`src/rtl/program_loader_pkg.sv`:
```
// rtl/program_loader_pkg.sv - shared types and widths for the instruction-memory loader
package program_loader_pkg;

  // Widths shared with the PC/fetch path
  localparam int IM_ADDR_W  = 8;
  localparam int IM_WORD_W  = 16;
  localparam int WORD_BYTES = 2;

  // A count byte of zero stands for a full memory image
  localparam int FULL_COUNT = 1 << IM_ADDR_W;

  typedef enum logic [2:0] {
    S_IDLE,
    S_COUNT,
    S_HI,
    S_LO,
    S_WRITE,
    S_CHECK,
    S_FINISH
  } loader_state_t;

  // Word count meaning "all of memory" for an arbitrary address width
  function automatic int full_count(input int aw);
    return 1 << aw;
  endfunction

endpackage

```
`src/rtl/loader_word_assembler.sv`:
```
// rtl/loader_word_assembler.sv - byte-to-word register plus instruction-memory write strobe
module loader_word_assembler
  import program_loader_pkg::*;
#(
  parameter int WORD_W = IM_WORD_W
) (
  input  logic              clk,
  input  logic              rst,
  input  logic              i_load_hi,
  input  logic              i_load_lo,
  input  logic              i_write,
  input  logic [7:0]        i_byte,
  output logic [WORD_W-1:0] o_word,
  output logic              o_we
);

  logic [WORD_W-1:0] r_word;

  // High byte arrives first, low byte second; the word holds still through the write
  always_ff @(posedge clk) begin
    if (rst) begin
      r_word <= '0;
    end else if (i_load_hi) begin
      r_word[WORD_W-1 -: 8] <= i_byte;
    end else if (i_load_lo) begin
      r_word[7:0] <= i_byte;
    end
  end

  assign o_word = r_word;
  assign o_we   = i_write;

endmodule

```
`src/rtl/program_loader.sv`:
```
// rtl/program_loader.sv - byte-stream program loader into instruction memory (option: LOADER_CHECKSUM_EN)
module program_loader
  import program_loader_pkg::*;
#(
  parameter int                ADDR_W    = IM_ADDR_W,
  parameter int                WORD_W    = IM_WORD_W,
  parameter logic [ADDR_W-1:0] BASE_ADDR = '0
) (
  input  logic              clk,
  input  logic              rst,
  input  logic              i_start,
  input  logic              i_in_valid,
  input  logic [7:0]        i_in_data,
  output logic              o_in_ready,
  output logic              o_im_we,
  output logic [ADDR_W-1:0] o_im_addr,
  output logic [WORD_W-1:0] o_im_wdata,
  output logic              o_busy,
  output logic              o_cpu_hold,
  output logic              o_done,
  output logic              o_error
);

  localparam logic [ADDR_W:0] CNT_FULL = (ADDR_W+1)'(full_count(ADDR_W));
  localparam logic [ADDR_W:0] CNT_ONE  = (ADDR_W+1)'(1);

  loader_state_t     r_state;
  logic [ADDR_W-1:0] r_addr;
  logic [ADDR_W:0]   r_remaining;
  logic              r_error;
  logic              w_in_ready;
  logic              w_xfer;
`ifdef LOADER_CHECKSUM_EN
  logic [7:0]        r_csum;
`endif

  // Ready depends only on the registered state, never on in_valid
  assign w_in_ready = (r_state == S_COUNT) || (r_state == S_HI) ||
                      (r_state == S_LO)    || (r_state == S_CHECK);
  assign w_xfer     = i_in_valid && w_in_ready;

  // Load FSM: count byte, then hi/lo byte pairs, one write cycle per word
  always_ff @(posedge clk) begin
    if (rst) begin
      r_state     <= S_IDLE;
      r_addr      <= BASE_ADDR;
      r_remaining <= '0;
      r_error     <= 1'b0;
`ifdef LOADER_CHECKSUM_EN
      r_csum      <= 8'h00;
`endif
    end else begin
      case (r_state)
        S_IDLE: begin
          if (i_start) begin
            r_error <= 1'b0;
            r_addr  <= BASE_ADDR;
`ifdef LOADER_CHECKSUM_EN
            r_csum  <= 8'h00;
`endif
            r_state <= S_COUNT;
          end
        end
        S_COUNT: begin
          if (w_xfer) begin
            r_remaining <= (i_in_data == 8'h00) ? CNT_FULL : (ADDR_W+1)'(i_in_data);
`ifdef LOADER_CHECKSUM_EN
            r_csum      <= r_csum ^ i_in_data;
`endif
            r_state     <= S_HI;
          end
        end
        S_HI: begin
          if (w_xfer) begin
`ifdef LOADER_CHECKSUM_EN
            r_csum  <= r_csum ^ i_in_data;
`endif
            r_state <= S_LO;
          end
        end
        S_LO: begin
          if (w_xfer) begin
`ifdef LOADER_CHECKSUM_EN
            r_csum  <= r_csum ^ i_in_data;
`endif
            r_state <= S_WRITE;
          end
        end
        S_WRITE: begin
          r_addr      <= r_addr + 1'b1;
          r_remaining <= r_remaining - 1'b1;
          if (r_remaining == CNT_ONE) begin
`ifdef LOADER_CHECKSUM_EN
            r_state <= S_CHECK;
`else
            r_state <= S_FINISH;
`endif
          end else begin
            r_state <= S_HI;
          end
        end
        S_CHECK: begin
`ifdef LOADER_CHECKSUM_EN
          if (w_xfer) begin
            if (i_in_data != r_csum) r_error <= 1'b1;
            r_state <= S_FINISH;
          end
`else
          r_state <= S_FINISH;
`endif
        end
        S_FINISH: r_state <= S_IDLE;
        default:  r_state <= S_IDLE;
      endcase
    end
  end

  loader_word_assembler #(
    .WORD_W(WORD_W)
  ) u_asm (
    .clk      (clk),
    .rst      (rst),
    .i_load_hi(w_xfer && (r_state == S_HI)),
    .i_load_lo(w_xfer && (r_state == S_LO)),
    .i_write  (r_state == S_WRITE),
    .i_byte   (i_in_data),
    .o_word   (o_im_wdata),
    .o_we     (o_im_we)
  );

  assign o_in_ready = w_in_ready;
  assign o_im_addr  = r_addr;
  assign o_busy     = (r_state != S_IDLE);
  assign o_cpu_hold = (r_state != S_IDLE);
  assign o_done     = (r_state == S_FINISH);
  assign o_error    = r_error;

endmodule

```
`config.mk`:
```
export PLATFORM = ihp-sg13g2
export DESIGN_NAME = program_loader
export DESIGN_NICKNAME = d
export VERILOG_FILES = /design/src/rtl/program_loader_pkg.sv /design/src/rtl/loader_word_assembler.sv /design/src/rtl/program_loader.sv
export SDC_FILE = /design/constraint.sdc
export NUM_CORES = 1
export LEC_CHECK = 0
export BUFFER_PORTS_ARGS = -buffer_cell sg13g2_buf_2
export CORE_ASPECT_RATIO = 1.1
export CORE_UTILIZATION = 59
export DETAILED_ROUTE_END_ITERATION = 7
export GPL_ROUTABILITY_DRIVEN = 0
export PLACE_DENSITY = 0.91
export SYNTH_ARGS = -nofsm -noshare
export SYNTH_HDL_FRONTEND = slang
export SYNTH_SLANG_ARGS = --single-unit
```
`constraint.sdc`:
```
create_clock -name clk -period 3.25 [get_ports clk]
set_clock_uncertainty 0.1 [all_clocks]
set_input_delay 0.65 -clock clk [delete_from_list [all_inputs] [get_ports clk]]
set_output_delay 0.65 -clock clk [all_outputs]
set_load 0.02 [all_outputs]
```
==> impl_metrics.json, run 1 <==
{
  "status": "complete, no violations",
  "yosysWarnings": 1,
  "critical_path_depth": 5,
  "design_area_mm2": 0.00413,
  "drtAntennaViolNets": 0,
  "synthCells": 211,
  "r2r_slack_ns": 1.76,
  "clk_path_buf_depth": 2,
  "first_pass_iters": 4,
  "rsz0062_at_grt": "no",
  "slew_viol_final": 0,
  "fin_crit_sh_pct": 58.7,
  "endpoint": "o_im_we",
  "path_clk_slew_ns": 0.04,
  "dieArea_mm2": 0.0124,
  "critPathMaxFanout": 8,
  "via_per_inst": 5.66,
  "rr_worst_depth": 6,
  "drv_fanout": 0,
  "min_path_type": "flip-flop to flip-flop",
  "maxSlewHeadroom_pct": 84.6,
  "die_x_um": 108,
  "critPathLaunch": "r_state[2]",
  "worstPathCellList": "buf_1 -> buf_1 -> nand2_1 -> inv_2 -> buf_2",
  "antenna_found_initial": 0,
  "post-route-min-period_ns": 1.91,
  "power.density_mw_per_mm2": 224,
  "metal2_length_um": 3400,
  "htreeDepth": 3,
  "cpLargestDelayFamily": "buffers and inverters",
  "diodes": 0,
  "intPower_w": 0.000755,
  "setup_viol": 0,
  "drcViolationCount": 0,
  "worstSetupPathType": "flip-flop to output pin",
  "grt_max_degree": 9,
  "layout_commonest_cell": "buf_2",
  "r2r-start": "r_state[0]",
  "synth-seq-cells": 36,
  "end_kind": "output pin",
  "cts_made_buffers": 9,
  "combPwrFrac_pct": 10.2,
  "hold_buffers": 0,
  "place_hpwl_um": 5150,
  "layout_common_cells": "buf_2, dfrbpq_1, tiehi",
  "crit_path_start_kind": "flip-flop",
  "cpPeakStageDelay_ns": 0.20,
  "clockPowerShare_pct": 22.4,
  "hold_violations": 0,
  "core_area_mm2": 0.00544,
  "clkLatencyLatePin_ns": 0.22,
  "tap-cell-count": 0,
  "arrival_ns": 1.16,
  "synth_cell_types": 31,
  "gr-total-overflow": 0,
  "syn_area_per_cell_um2": 16.3,
  "synthTopCellsByArea": "dfrbpq_1, nand2_1, a21oi_1",
  "synth_top_area_share_pct": 51.4,
  "wl_metal3_um": 2940,
  "timing.fmax_mhz": 525,
  "synth-seq-area-share_pct": 51.4,
  "portBuffers": 40,
  "wl_metal4_um": 189,
  "grtUsageTotal_pct": 7.77,
  "post_dp_cell_area_mm2": 0.00398,
  "rows": 20,
  "tns_ns": 0,
  "initial_utilization_pct": 63.1,
  "ios": 42,
  "nFillCells": 250,
  "synthesis.area_mm2": 0.00343,
  "worst-path-buf-inv": 4,
  "syn2layout_area_growth_pct": 20.4,
  "cts_setup_buffers": 0,
  "cap_viol_max_count": 0,
  "ir_drop_mv": 2.54,
  "drt-initial-drc-count": 137,
  "cts-resized-gates": 0,
  "cp_slowest_cell": "dfrbpq_1",
  "drive_above_1_share_pct": 19.8,
  "synth.largest_area_cell": "dfrbpq_1",
  "seq_power_share_pct": 67.5,
  "clock-root-buffer": "buf_4",
  "first_global_vias": 1735,
  "leakagePower_nw": 101,
  "num_vias": 1688,
  "swShare_pct": 18.6,
  "wirelength_um": 6530,
  "reg2reg_to": "r_remaining[8]",
  "required_ns": 2.50,
  "grt_pass1_wl_um": 10400,
  "die_h_um": 115,
  "switchingPower_w": 0.000173,
  "holdWs_ns": 0.202,
  "wl_per_cell_um": 21.9,
  "cpMostUsedCell": "buf_1",
  "worstMarginPinSlew_ns": 0.386,
  "cts.sinks": 36,
  "tritoncts": "built",
  "nets": 308
}
synthesized netlist by cell type:
library cell   n
nand2_1       34
inv_1          6
or2_2          1
a21oi_1       26
nor4_2         3
buf_1          8
tielo          1
tiehi          1
a221oi_1       3
a22oi_1        4
or4_2          1
nor2b_1        1
xnor2_1        3
buf_8          1
o21ai_1       20
nand2b_1       4
and2_1         3
nor2_1        22
nand3_1        4
dfrbpq_1      36
buf_16         1
nor3_1         5
xor2_1         4
buf_4          1
inv_2          1
a21o_1         2
mux2_1         3
nand3b_1       2
nor2_2         4
nor4_1         2
nand4_1        4
stage by stage:
stage	worst slack, ns	util [%]	total power (W)	cells
after floorplan	1.79	-	0.000703	246
after global routing	1.22	75.9	0.000961	298
final	1.34	75.9	0.000928	298
after detailed placement	1.49	73.1	0.000725	285
after global placement	1.58	73.1	0.000723	285
after CTS	1.35	75.9	0.000931	298
worst min-delay path, stage by stage, from the launching register on:
cell	delay, ns
dfrbpq_1	0.18
nand2_1	0.03
a21oi_1	0.05
power by group through the flow:
stage	Sequential (W)	Clock [W]	Combinational (W)
after floorplan	0.000633	0	0.0000701
after global placement	0.000632	0	0.0000908
after detailed placement	0.000633	0	0.0000919
after CTS	0.000626	0.000213	0.0000924
after global routing	0.000626	0.000230	0.000105
final	0.000626	0.000208	0.0000943
metal layers:
layer	part of all wire, %	GRT usage (%)
Metal4	2.9	0.0395
Metal5	0	0
Metal3	45	12.8
Metal2	52	18.9
cell families (layout without fill, tap and decap cells):
family,count (synthesis),count (layout),synth area share [%]
other,2,37,0.423
buffers and inverters,18,70,5.29
xor gates and xnor gates,7,7,2.96
AOI/OAI and AO/OA,55,55,15.4
and+or+nand+nor,90,90,22.9
muxes,3,3,1.59
DFF,36,36,51.4
registers in the layout, summed over array words and instances, names as in the netlist:
signal	count
r_state	3
u_asm.o_word	16
r_remaining	9
o_im_addr	8
layout make-up:
| cell class | count | area [um2] | share of cell area, % |
|---|---|---|---|
| clock buffer | 9 | 131 | 3.16 |
| multi-input combinational | 155 | 1470 | 35.6 |
| sequential | 36 | 1760 | 42.7 |
| tie | 37 | 269 | 6.50 |
| clock inverter | 4 | 21.8 | 0.527 |
| timing repair buffer | 50 | 435 | 10.5 |
| inverter | 7 | 39.9 | 0.966 |
worst min path at each step:
| stage | start | end | slack [ns] | depth (start not counted) |
|---|---|---|---|---|
| after floorplan | r_remaining[6] | r_remaining[6] | 0.18 | 2 |
| after global placement | u_asm.o_word[11] | u_asm.o_word[11] | 0.19 | 2 |
| after detailed placement | u_asm.o_word[12] | u_asm.o_word[12] | 0.19 | 2 |
| after CTS | u_asm.o_word[12] | u_asm.o_word[12] | 0.20 | 2 |
| after global routing | u_asm.o_word[12] | u_asm.o_word[12] | 0.22 | 2 |
| final | u_asm.o_word[15] | u_asm.o_word[15] | 0.20 | 2 |
No activity file was read; power rests on OpenSTA's default activity.
==> inputs of run 2 (changes only) <==
ABC_AREA = 1   (was default)
CORE_UTILIZATION = 55   (was 59)
PLACE_DENSITY = 0.86   (was 0.91)
clock period = 1.99 ns   (was 3.25 ns; I/O delays follow)
==> impl_metrics.json, run 2 <==
{
  "status": "complete, no violations",
  "drtAntennaViolNets": 0,
  "yosysWarnings": 1,
  "cts.sinks": 36,
  "portBuffers": 40,
  "tns_ns": 0,
  "worst-path-buf-inv": 3,
  "clkLatencyLatePin_ns": 0.22,
  "die_x_um": 110,
  "synth-compound-area-share_pct": 19.4,
  "arrival_ns": 0.92,
  "hold_violations": 0,
  "synthSimpleGateAreaFrac_pct": 19.5,
  "r2r_slack_ns": 0.76,
  "synth_comb_area_leader": "simple AND/OR/NAND/NOR gates",
  "critPathMaxFanout": 7,
  "yosys.area_share.xor_xnor_pct": 0.426,
  "cts_made_buffers": 9,
  "maxSlewHeadroom_pct": 87.8,
  "cap_viol_max_count": 0,
  "grt_max_degree": 9,
  "hold_buffers": 0,
  "place_hpwl_um": 4840,
  "ir_drop_mv": 4.42,
  "synthFlopType": "dfrbpq_1",
  "leakagePower_nw": 126,
  "syn_area_per_cell_um2": 14.6,
  "hold_start": "u_asm.o_word[1]",
  "cts-resized-gates": 0,
  "required_ns": 1.49,
  "synth.top_cells.by_count": "inv_1, a21oi_1, dfrbpq_1",
  "cpPeakStageDelay_ns": 0.24,
  "synthMostInstantiatedCell": "inv_1",
  "first_pass_iters": 4,
  "setup_viol": 0,
  "end_kind": "output pin",
  "syn2layout_area_growth_pct": 23.0,
  "grt_pass1_wl_um": 9860,
  "synth_cell_types": 26,
  "nFillCells": 295,
  "diodes": 0,
  "post_dp_cell_area_mm2": 0.00404,
  "rows": 21,
  "synthCells": 233,
  "synthTopCellsByArea": "dfrbpq_1, a21oi_1, o21ai_1",
  "wirelength_um": 5990,
  "via_per_inst": 5.41,
  "dieArea_mm2": 0.0129,
  "cpMostUsedCell": "inv_1",
  "critPathLaunch": "r_state[0]",
  "maxUsedRoutingLayer": "Metal4",
  "synth-seq-cells": 36,
  "multi_input_area_mm2": 0.00134,
  "register_area_mm2": 0.00176,
  "drv_fanout": 0,
  "timing.fmax_mhz": 705,
  "min_path_type": "flip-flop to flip-flop",
  "wl_metal3_um": 2540,
  "worstMarginPinSlew_ns": 0.306,
  "nets": 333,
  "hold_end": "u_asm.o_word[1]",
  "path_clk_slew_ns": 0.04,
  "tritoncts": "built",
  "ios": 42,
  "gr-total-overflow": 0,
  "num_vias": 1748,
  "wl_per_cell_um": 18.5,
  "rr_worst_depth": 6,
  "drcViolationCount": 0,
  "antenna_found_initial": 0,
  "synth_top_area_share_pct": 51.7,
  "cp_slowest_cell": "dfrbpq_1",
  "grtUsageTotal_pct": 6.85,
  "layout_common_cells": "inv_1, buf_2, a21oi_1, dfrbpq_1, tiehi",
  "synthesis.area_mm2": 0.00341,
  "synth-seq-area-share_pct": 51.7,
  "htreeDepth": 3,
  "worstPathCellList": "nor2_2 -> inv_1 -> nor2_1 -> inv_1 -> buf_2",
  "synthMuxAreaShare_pct": 0,
  "initial_utilization_pct": 57.7,
  "hold_depth": 2,
  "rsz0062_at_grt": "no",
  "reg2reg_to": "r_remaining[6]",
  "first_global_vias": 1734,
  "die_h_um": 118,
  "slew_viol_final": 0,
  "crit_path_start_kind": "flip-flop",
  "worstSetupPathType": "flip-flop to output pin",
  "tap-cell-count": 0,
  "drt-initial-drc-count": 84,
  "layout_commonest_cell": "inv_1",
  "cts_setup_buffers": 0,
  "largest_reg_flops": 16,
  "core_area_mm2": 0.00591,
  "post-route-min-period_ns": 1.42,
  "clk_path_buf_depth": 2,
  "r2r-start": "r_remaining[0]",
  "fin_crit_sh_pct": 71.2,
  "design_area_mm2": 0.00419,
  "power.density_mw_per_mm2": 414,
  "cpLargestDelayFamily": "flip-flops",
  "metal2_length_um": 3230,
  "clock-root-buffer": "buf_4",
  "wl_metal4_um": 212,
  "synth.largest_area_cell": "dfrbpq_1",
  "drive_above_1_share_pct": 19.5
}
==> run 2: cell count changes in the layout (fill, tap and decap cells not counted), sizes merged, moves of 4 or more <==
cell | previous run | this run
inv | 11 | 45
nand3 | 4 | 11
o21ai | 20 | 30
a21oi | 26 | 36
nor3 | 5 | 15
xor2 | 4 | 0
nand2 | 34 | 20
nor2 | 26 | 19
==> run 2: report_power, final <==
| group | switching (W) | total (W) | internal (W) |
|---|---|---|---|
| sequential | 0.0000332 | 0.00110 | 0.00106 |
| clock | 0.000161 | 0.000333 | 0.000171 |
| combinational | 0.000202 | 0.000307 | 0.000105 |
==> run 2: worst max-delay path by stage <==
stage	slack, ns	end	depth (start not counted)
after global placement	0.66	u_asm.o_word[1]	7
final	0.57	o_busy	5
after CTS	0.55	o_busy	5
after floorplan	0.80	o_cpu_hold	5
after global routing	0.45	o_busy	5
after detailed placement	0.63	u_asm.o_word[7]	7
==> run 2: worst min-delay path, delay by kind of cell (launching register included) <==
family / cells / cell delay [ns]
flip-flops: 1 / 0.18
buffers and inverters: 1 / 0.03
AO/OA/AOI/OAI: 1 / 0.05
==> run 2: metrics by stage <==
step | power, W | worst slack (ns) | std cells | hold WS [ns] | utilization [%]
2_1_floorplan | 0.00132 | 0.805 | 268 | 0.194 | -
3_3_place_gp | 0.00141 | 0.656 | 310 | 0.178 | 68.4
3_5_place_dp | 0.00141 | 0.628 | 310 | 0.178 | 68.4
4_1_cts | 0.00175 | 0.552 | 323 | 0.191 | 71.0
5_1_grt | 0.00182 | 0.453 | 323 | 0.203 | 71.0
6_report | 0.00174 | 0.572 | 323 | 0.186 | 71.0
==> run 2: cell families (layout without fill, tap and decap cells) <==
| kind of cell | after synthesis | after routing |
|---|---|---|
| other cells | 2 | 37 |
| xor+xnor | 1 | 1 |
| compound gates | 71 | 71 |
| simple gates | 74 | 74 |
| buf+inv | 49 | 104 |
| flops | 36 | 36 |
==> run 2: cell type report <==
cell class,count,share of cell area (%)
clock buffers,9,3.12
flip-flops and latches,36,42.1
inverters,41,5.50
tie cells,37,6.40
multi-input cells,146,32.0
clock inverters,4,0.519
repair buffers,50,10.4
==> run 2: metal layers <==
| layer | global-route usage [%] | vias to the layer above |
|---|---|---|
| Metal3 | 9.99 | 37 |
| Metal1 | - | 939 |
| Metal4 | 0 | 0 |
| Metal2 | 18.6 | 772 |
| Metal5 | 0 | - |
==> inputs of run 3 (changes only) <==
ABC_AREA = 0   (was 1)
CORE_UTILIZATION = 50   (was 55)
PLACE_DENSITY = 0.83   (was 0.86)
clock period = 1.2 ns   (was 1.99 ns; I/O delays follow)
==> impl_metrics.json, run 3 (synthesis results as in run 1) <==
{
  "tritoncts": "built",
  "grtUsageTotal_pct": 7.53,
  "drcViolationCount": 0,
  "status": "complete, no violations",
  "power.density_mw_per_mm2": 584,
  "largest_reg_flops": 16,
  "worstMarginPinSlew_ns": 0.189,
  "rows": 22,
  "clk_path_buf_depth": 2,
  "drtAntennaViolNets": 0,
  "portBuffers": 40,
  "ios": 42,
  "crit_path_start_kind": "flip-flop",
  "cts.sinks": 36,
  "finalNonFillerCells": 319,
  "end_kind": "output pin",
  "setup_slack_ns": 0.0470,
  "syn2layout_area_growth_pct": 27.3,
  "hold_buffers": 0,
  "ir_drop_mv": 5.06,
  "htreeDepth": 3,
  "antenna_found_initial": 0,
  "via_per_inst": 5.51,
  "nets": 329,
  "place_inst": 297,
  "num_vias": 1757,
  "holdWs_ns": 0.113,
  "gr-total-overflow": 0,
  "drt-initial-drc-count": 122,
  "timing.fmax_mhz": 867,
  "die_h_um": 122,
  "diodes": 0,
  "grt_pass1_wl_um": 11300,
  "clock-root-buffer": "buf_4",
  "setup_viol": 0,
  "post-route-min-period_ns": 1.15,
  "tap-cell-count": 0,
  "fin_crit_sh_pct": 96.1,
  "first_global_vias": 1794,
  "cp_slowest_cell": "dfrbpq_2",
  "cts_made_buffers": 9,
  "worstSetupPathType": "flip-flop to output pin",
  "wirelength_um": 7180,
  "layout_common_cells": "buf_2, tiehi, dfrbpq_1",
  "hold_violations": 0,
  "path_clk_slew_ns": 0.04,
  "worst-path-buf-inv": 1,
  "cpLargestDelayFamily": "simple AND/OR/NAND/NOR gates",
  "core_area_mm2": 0.00655,
  "clkLatencyLatePin_ns": 0.22,
  "cpPeakStageDelay_ns": 0.21,
  "drv_fanout": 0,
  "layout_commonest_cell": "buf_2",
  "first_pass_iters": 4,
  "min_path_type": "primary input to flip-flop",
  "place_hpwl_um": 5590,
  "grt_max_degree": 9,
  "arrival_ns": 0.81,
  "maxSlewHeadroom_pct": 92.5,
  "critPathMaxFanout": 5,
  "slew_viol_final": 0,
  "dieArea_mm2": 0.0139,
  "leakagePower_nw": 157,
  "rsz0062_at_grt": "yes",
  "required_ns": 0.86,
  "cap_viol_max_count": 0,
  "pre_cts_slack_ns": -0.00452,
  "wl_per_cell_um": 22.5,
  "worstPathCellList": "nor2_2 -> nand2b_1 -> buf_2",
  "drive_above_1_share_pct": 23.2,
  "die_x_um": 114,
  "initial_utilization_pct": 52.4
}
run 3: cell count changes in the layout (fill, tap and decap cells not counted), sizes merged, moves of 3 or more:
cell,change
a21oi,-10
and2,+3
buf,+21
inv,-34
mux2,+3
nand2,+14
nand3,-7
nand4,+3
nor2,+7
nor3,-10
nor4,+3
o21ai,-10
xor2,+4
run 3: timing repair:
action                                  4_1_cts  5_1_grt
endpoints found under the setup margin        6       19
setup buffers                                 3        6
gates resized for setup                       9        6
pin swaps                                     1        5
run 3: where the power goes:
part           switching [W]  internal (W)
combinational       0.000182      0.000112
clock               0.000278      0.000284
sequential         0.0000219       0.00167
run 3: per-stage QoR:
| step | util [%] | TNS, ns | instance area [um2] | total power, W |
|---|---|---|---|---|
| after floorplan | - | 0 | 3690 | 0.00190 |
| after global placement | 62.3 | 0 | 4080 | 0.00197 |
| after detailed placement | 62.3 | -0.00452 | 4080 | 0.00198 |
| after CTS | 65.6 | 0 | 4290 | 0.00255 |
| after global routing | 66.7 | -0.155 | 4370 | 0.00265 |
| final | 66.7 | 0 | 4370 | 0.00255 |
run 3: final timing paths:
path,startpoint,end,slack [ns],cells after the start
hold reg to reg,u_asm.o_word[15],u_asm.o_word[15],0.20,2
hold / removal,rst,r_remaining[5],0.11,2
setup reg to reg,r_state[2],o_im_addr[7],0.06,6
setup / recovery,r_state[0],o_busy,0.05,3
run 3: layer usage:
layer / routed length, um / global-route usage [%] / part of all wire, % / vias to the layer above
Metal1: - / - / - / 931
Metal2: 3970 / 20.2 / 55 / 765
Metal3: 2860 / 11.0 / 40 / 58
Metal4: 336 / 0.0693 / 4.7 / 3
Metal5: 7 / 0 / 0.098 / -
run 3: cell type report:
type / count / area, um2
Multi-Input combinational cell: 155 / 1500
Clock inverter: 4 / 21.8
Sequential cell: 36 / 1770
Fill cell: 339 / 2180
Tie cell: 37 / 269
Inverter: 7 / 45.4
Clock buffer: 9 / 131
Timing Repair Buffer: 71 / 639
